===== src/rtl/mips_pkg.sv =====
// Shared definitions for the MIPS front end: fetch FSM states, primary opcodes,
// reset PC and the IF/ID pipeline record.
package mips_pkg;

  typedef enum logic [1:0] {
    IDLE  = 2'd0,
    FETCH = 2'd1,
    DRAIN = 2'd2,
    HOLD  = 2'd3
  } fetchStateT;

  localparam logic [5:0] OP_R   = 6'b000000;
  localparam logic [5:0] OP_LW  = 6'b100011;
  localparam logic [5:0] OP_SW  = 6'b101011;
  localparam logic [5:0] OP_BEQ = 6'b000100;
  localparam logic [5:0] OP_J   = 6'b000010;

  localparam logic [31:0] RESET_PC_DEFAULT = 32'h0000_0000;

  typedef struct packed {
    logic [31:0] instr;
    logic [31:0] pc4;
  } ifIdRecT;

endpackage


===== src/rtl/if_id_reg.sv =====
// IF/ID pipeline register with a one-entry skid slot. Flush beats every other
// control; the FSM in fetch_stage asserts at most one of the remaining ones.
module if_id_reg
  import mips_pkg::*;
(
  input  logic    clk,
  input  logic    rst_n,
  input  logic    flush,
  input  logic    load,
  input  logic    skidLoad,
  input  logic    unload,
  input  logic    consume,
  input  ifIdRecT inRec,
  output logic    valid,
  output ifIdRecT rec
);

  ifIdRecT skidRec;
  logic    skidValid;

  always_ff @(posedge clk or negedge rst_n) begin
    if (!rst_n) begin
      rec       <= '0;
      valid     <= 1'b0;
      skidRec   <= '0;
      skidValid <= 1'b0;
    end else if (flush) begin
      valid     <= 1'b0;
      skidValid <= 1'b0;
    end else if (load) begin
      rec   <= inRec;
      valid <= 1'b1;
    end else if (skidLoad) begin
      skidRec   <= inRec;
      skidValid <= 1'b1;
    end else if (unload) begin
      // Skid is only ever popped after having been filled, so it is always live here.
      rec       <= skidRec;
      valid     <= skidValid;
      skidValid <= 1'b0;
    end else if (consume) begin
      valid <= 1'b0;
    end
  end

endmodule


===== src/rtl/fetch_stage.sv =====
// Instruction fetch stage: PC, one-outstanding fetch FSM and redirect handling,
// feeding the IF/ID register that drives the main control decoder.
module fetch_stage
  import mips_pkg::*;
#(
  parameter logic [31:0] RESET_PC = RESET_PC_DEFAULT
) (
  input  logic        clk,
  input  logic        rst_n,
  input  logic        stall,
  input  logic        branch_taken,
  input  logic [31:0] branch_target,
  input  logic        jump_n,
  // Bus handshake: imem_req/imem_addr stay constant until the cycle imem_ack is
  // high; that cycle completes the transfer and imem_rdata is valid only then.
  output logic        imem_req,
  output logic [31:0] imem_addr,
  input  logic        imem_ack,
  input  logic [31:0] imem_rdata,
  output logic        if_id_valid,
  output logic [31:0] if_id_instr,
  output logic [31:0] if_id_pc4,
  output logic [5:0]  op,
  output fetchStateT  dbgState
);

  localparam logic [31:0] PC_INIT = {RESET_PC[31:2], 2'b00};

  fetchStateT  state, stateNext;
  logic [31:0] pc, pcNext, pcPlus4;
  logic [31:0] drainAddr, drainAddrNext;
  logic [31:0] target;
  logic        redirect;
  logic        irFlush, irLoad, irSkidLoad, irUnload, irConsume;
  ifIdRecT     ifIdRec, loadRec;

  assign pcPlus4  = pc + 32'd4;
  assign redirect = if_id_valid & (branch_taken | ~jump_n);
  assign target   = branch_taken ? (branch_target & 32'hFFFF_FFFC)
                                 : {ifIdRec.pc4[31:28], ifIdRec.instr[25:0], 2'b00};
  assign loadRec  = '{instr: imem_rdata, pc4: pcPlus4};

  always_ff @(posedge clk or negedge rst_n) begin
    if (!rst_n) begin
      state     <= IDLE;
      pc        <= PC_INIT;
      drainAddr <= '0;
    end else begin
      state     <= stateNext;
      pc        <= pcNext;
      drainAddr <= drainAddrNext;
    end
  end

  always_comb begin
    stateNext     = state;
    pcNext        = pc;
    drainAddrNext = drainAddr;
    irFlush       = 1'b0;
    irLoad        = 1'b0;
    irSkidLoad    = 1'b0;
    irUnload      = 1'b0;
    irConsume     = 1'b0;
    case (state)
      IDLE: stateNext = FETCH;
      FETCH: begin
        if (redirect) begin
          pcNext  = target;
          irFlush = 1'b1;
          // An unacked request cannot be withdrawn; wait it out in DRAIN.
          if (!imem_ack) begin
            stateNext     = DRAIN;
            drainAddrNext = pc;
          end
        end else if (imem_ack) begin
          pcNext = pcPlus4;
          if (stall && if_id_valid) begin
            irSkidLoad = 1'b1;
            stateNext  = HOLD;
          end else begin
            irLoad = 1'b1;
          end
        end else if (!stall) begin
          irConsume = 1'b1;
        end
      end
      DRAIN: begin
        if (redirect) begin
          pcNext  = target;
          irFlush = 1'b1;
        end
        if (imem_ack) stateNext = FETCH;
      end
      HOLD: begin
        if (redirect) begin
          pcNext    = target;
          irFlush   = 1'b1;
          stateNext = FETCH;
        end else if (!stall) begin
          irUnload  = 1'b1;
          stateNext = FETCH;
        end
      end
      default: stateNext = IDLE;
    endcase
  end

  if_id_reg u_if_id_reg (
    .clk      (clk),
    .rst_n    (rst_n),
    .flush    (irFlush),
    .load     (irLoad),
    .skidLoad (irSkidLoad),
    .unload   (irUnload),
    .consume  (irConsume),
    .inRec    (loadRec),
    .valid    (if_id_valid),
    .rec      (ifIdRec)
  );

  assign imem_req    = (state == FETCH) || (state == DRAIN);
  assign imem_addr   = (state == DRAIN) ? drainAddr : pc;
  assign if_id_instr = ifIdRec.instr;
  assign if_id_pc4   = ifIdRec.pc4;
  assign op          = ifIdRec.instr[31:26];
  assign dbgState    = state;

endmodule


===== config.mk =====
export PLATFORM = asap7
export DESIGN_NAME = fetch_stage
export DESIGN_NICKNAME = d
export VERILOG_FILES = /design/src/rtl/mips_pkg.sv /design/src/rtl/if_id_reg.sv /design/src/rtl/fetch_stage.sv
export SDC_FILE = /design/constraint.sdc
export NUM_CORES = 1
export LEC_CHECK = 0
export BUFFER_PORTS_ARGS = -buffer_cell BUFx2_ASAP7_75t_R
export CORE_ASPECT_RATIO = 0.9
export CORE_MARGIN = 1
export CORE_UTILIZATION = 45
export CORNER = BC
export CTS_CLUSTER_SIZE = 24
export DETAILED_ROUTE_END_ITERATION = 8
export PLACE_DENSITY = 0.72
export SETUP_SLACK_MARGIN = 30.0
export SYNTH_ARGS = -nofsm -noshare
export SYNTH_HDL_FRONTEND = slang
export SYNTH_HIERARCHICAL = 1
export SYNTH_MINIMUM_KEEP_SIZE = 0
export SYNTH_SLANG_ARGS = --single-unit

===== constraint.sdc =====
# times in ps, capacitances in fF
create_clock -name clk -period 600 [get_ports clk]
set_input_delay 30 -clock clk [delete_from_list [all_inputs] [get_ports clk]]
set_output_delay 30 -clock clk [all_outputs]
set_load 1 [all_outputs]

==> out/metrics.yaml <==
place:
  dp_hpwl_um: 2660
  gp_congestion: 0.591
  io_buffers: 171
  dp_cells: 1560
clock_tree:
  cts_sinks: 192
  clk_latency_ps: 66
  cts.path.max_buffers: 2
  clk_pin_slew_ps: 14
  cts_max_level: 4
  cts_root_buf: "BUFx4"
  cts_hold_buf: 84
  postCtsSetupBuffers: 0
  cts_tree: "built"
  postCtsResizedCells: 0
  cts_buffers: 17
detailed_routing:
  drt_pass1_iterations: 4
  drc: 0
  vias: 12100
  viasPerCell: 7.21
  ant_nets: 0
  wirelength_um: 3780
  dr.first_iter.drc_count: 280
  wire_per_inst_um: 2.25
pwr:
  combPwrFrac: 0.503
  leakage_uw: 0.105
  switching_share: 0.396
  p_clk_frac: 0.141
  p_sw_uw: 1110
  p_int_uw: 1690
  power.total_uw: 2800
  p_seq_frac: 0.356
  peakVddDrop_mv: 3.81
  p_per_area_nw_per_um2: 14400
cells_and_area:
  synthToLayoutAreaGrowth_pct: 18.0
  drive_gt1_frac: 0.372
  layout.nets: 1602
  fin_util: 0.541
  antenna_cells: 0
  fin_cells: 1677
timing:
  finalSetupViolations: 0
  final.period_utilization: 0.693
  slew_headroom: 0.193
  period_minus_slack_ps: 416
  skew_ps: 4.46
  holdWs_ps: 3.43
  hold_viol_final: 0
  slew_violations: 0
  rsz0062_at_grt: "false"
  timing.fmax_mhz: 2400
  finalSetupTns_ps: 0
  worst_pin_slew_ps: 258
global_route:
  grt_first_pass_wirelength_um: 5860
  groute.usage.overall: 0.103
  m3_usage: 0.200
  grt.busiest_layer: "M2"
  grt_pass1_vias: 10800
  grt-ovfl-total: 0
  m2_usage: 0.249
  grtUsagem4: 0.0313
  grt_max_degree: 90
floorplanning:
  core-area_sq_um: 358
  start_util: 0.458
  rows: 66
  dieArea_sq_um: 445
  die-width_um: 22.1
  ios: 176
  fp.dieH_um: 20.1
critical_path:
  critPathKind: "flip-flop to flip-flop"
  startpoint_type: "flip-flop"
  cp-end-kind: "flip-flop"
  crit_required_ps: 649
  cp.arrival_ps: 464
  critPathMaxFanout: 63
yosys:
  yosysMostFrequentCell: "DFFASRHQNx1"
  synth_cell_type_count: 36
  async_flop_share: 1.00
  yosysWarnings: 33
  synth_common_cells: "192 x DFFASRHQNx1, 165 x OA21x2, 163 x NAND2x1"
  synth_top_area_share: 0.443
  syn_inst: 1155
  synthFlopType: "DFFASRHQNx1"
  ys_seq_area_frac: 0.443
  avgSynthCellArea_sq_um: 0.142
  synth_area_leaders: "DFFASRHQNx1 44%, OA21x2 10%, NAND2x1 8.7%"
  ys_seq_elements: 192
  synth_top_cell_by_area: "DFFASRHQNx1"
  syn_area_sq_um: 164
worst_hold_path:
  hold_path_class: "input port to flip-flop"
run_status:
  status: "finished, final reports clean"
flow_run:
  maxCapViolCount: 0
## area by class of cell
class / instances / area (sq um)
Fill cell: 1867 / 164
Multi-Input combinational cell: 763 / 77.9
Sequential cell: 192 / 72.8
Timing Repair Buffer: 270 / 20.1
Tie cell: 198 / 8.66
Inverter: 90 / 3.95
Tap cell: 132 / 3.85
Clock buffer: 18 / 3.60
Clock inverter: 14 / 2.77
## critical path, stage by stage, from the launching register on
cell         delay [ps]
DFFASRHQNx1          43
INVx1                19
AND2x2               41
NAND2x1              21
BUFx3                32
AOI211x1             27
OR3x4                73
BUFx6f               51
NAND2x1              16
OA21x2               17
## stage by stage
stage / cell area (sq um) / setup WS, ps
2_1_floorplan: 173 / 329
3_3_place_gp: 181 / 205
3_5_place_dp: 181 / 210
4_1_cts: 194 / 211
5_1_grt: 194 / 169
6_report: 194 / 184
## registers in the layout, summed over array words and instances (netlist names)
| name | count |
|---|---|
| u_if_id_reg/rec | 64 |
| u_if_id_reg/skidRec | 64 |
| drainAddr | 30 |
| pc | 30 |
| dbgState | 2 |
| u_if_id_reg/skidValid | 1 |
| u_if_id_reg/valid | 1 |
## per-layer routing
metal  share of wire  routed length [um]
M7                 0                   0
M6                 0                   0
M5             0.037                 139
M4              0.10                 390
M3              0.48                1830
M2              0.38                1420
## cells in the final DEF (no fill, tap or decap), types with 12 or more instances in the layout
cell,instances
XOR2x2,13
TIEHIx1,192
BUFx10,16
OR3x1,24
BUFx2,255
OA21x2,165
AO21x1,35
AOI22x1,12
AND2x2,54
AO221x1,15
INVx1,89
NAND2x1,163
DFFASRHQNx1,192
OR4x1,14
AOI21x1,107
OA211x2,15
AND3x1,84
## cells by family (layout without fill, tap and decap cells)
family,count (synthesis),in the layout,share of synthesized area
AOI/OAI and AO/OA,375,375,0.254
xor gates and xnor gates,22,22,0.0215
buffers and inverters,197,392,0.0813
DFF,192,192,0.443
other,3,198,0.000800
and+or+nand+nor,366,366,0.199
## power groups by stage
stage / Combinational [uW] / Clock (uW) / Sequential (uW)
3_3_place_gp: 1370 / 0 / 1000
3_5_place_dp: 1380 / 0 / 1010
6_report: 1410 / 393 / 996
2_1_floorplan: 1220 / 0 / 945
5_1_grt: 1470 / 410 / 1010
4_1_cts: 1400 / 398 / 996
## worst paths after layout
path	cells after the start	to	slack, ps	start
min in group asynchronous	2	u_if_id_reg/rec[61]$_DFFE_PN0P_	6	rst_n
hold reg to reg	1	drainAddr[28]$_DFFE_PN0P_	39	drainAddr[28]$_DFFE_PN0P_
setup / recovery	9	u_if_id_reg/skidRec[14]$_DFFE_PN0P_	184	dbgState[0]$_DFFE_PN0P_
max in group asynchronous	3	pc[2]$_DFFE_PN0P_	454	rst_n
hold / removal	4	u_if_id_reg/skidRec[54]$_DFFE_PN0P_	3	imem_rdata[22]
setup reg to reg	9	u_if_id_reg/skidRec[14]$_DFFE_PN0P_	184	dbgState[0]$_DFFE_PN0P_
No activity file was read; power rests on OpenSTA's default activity.
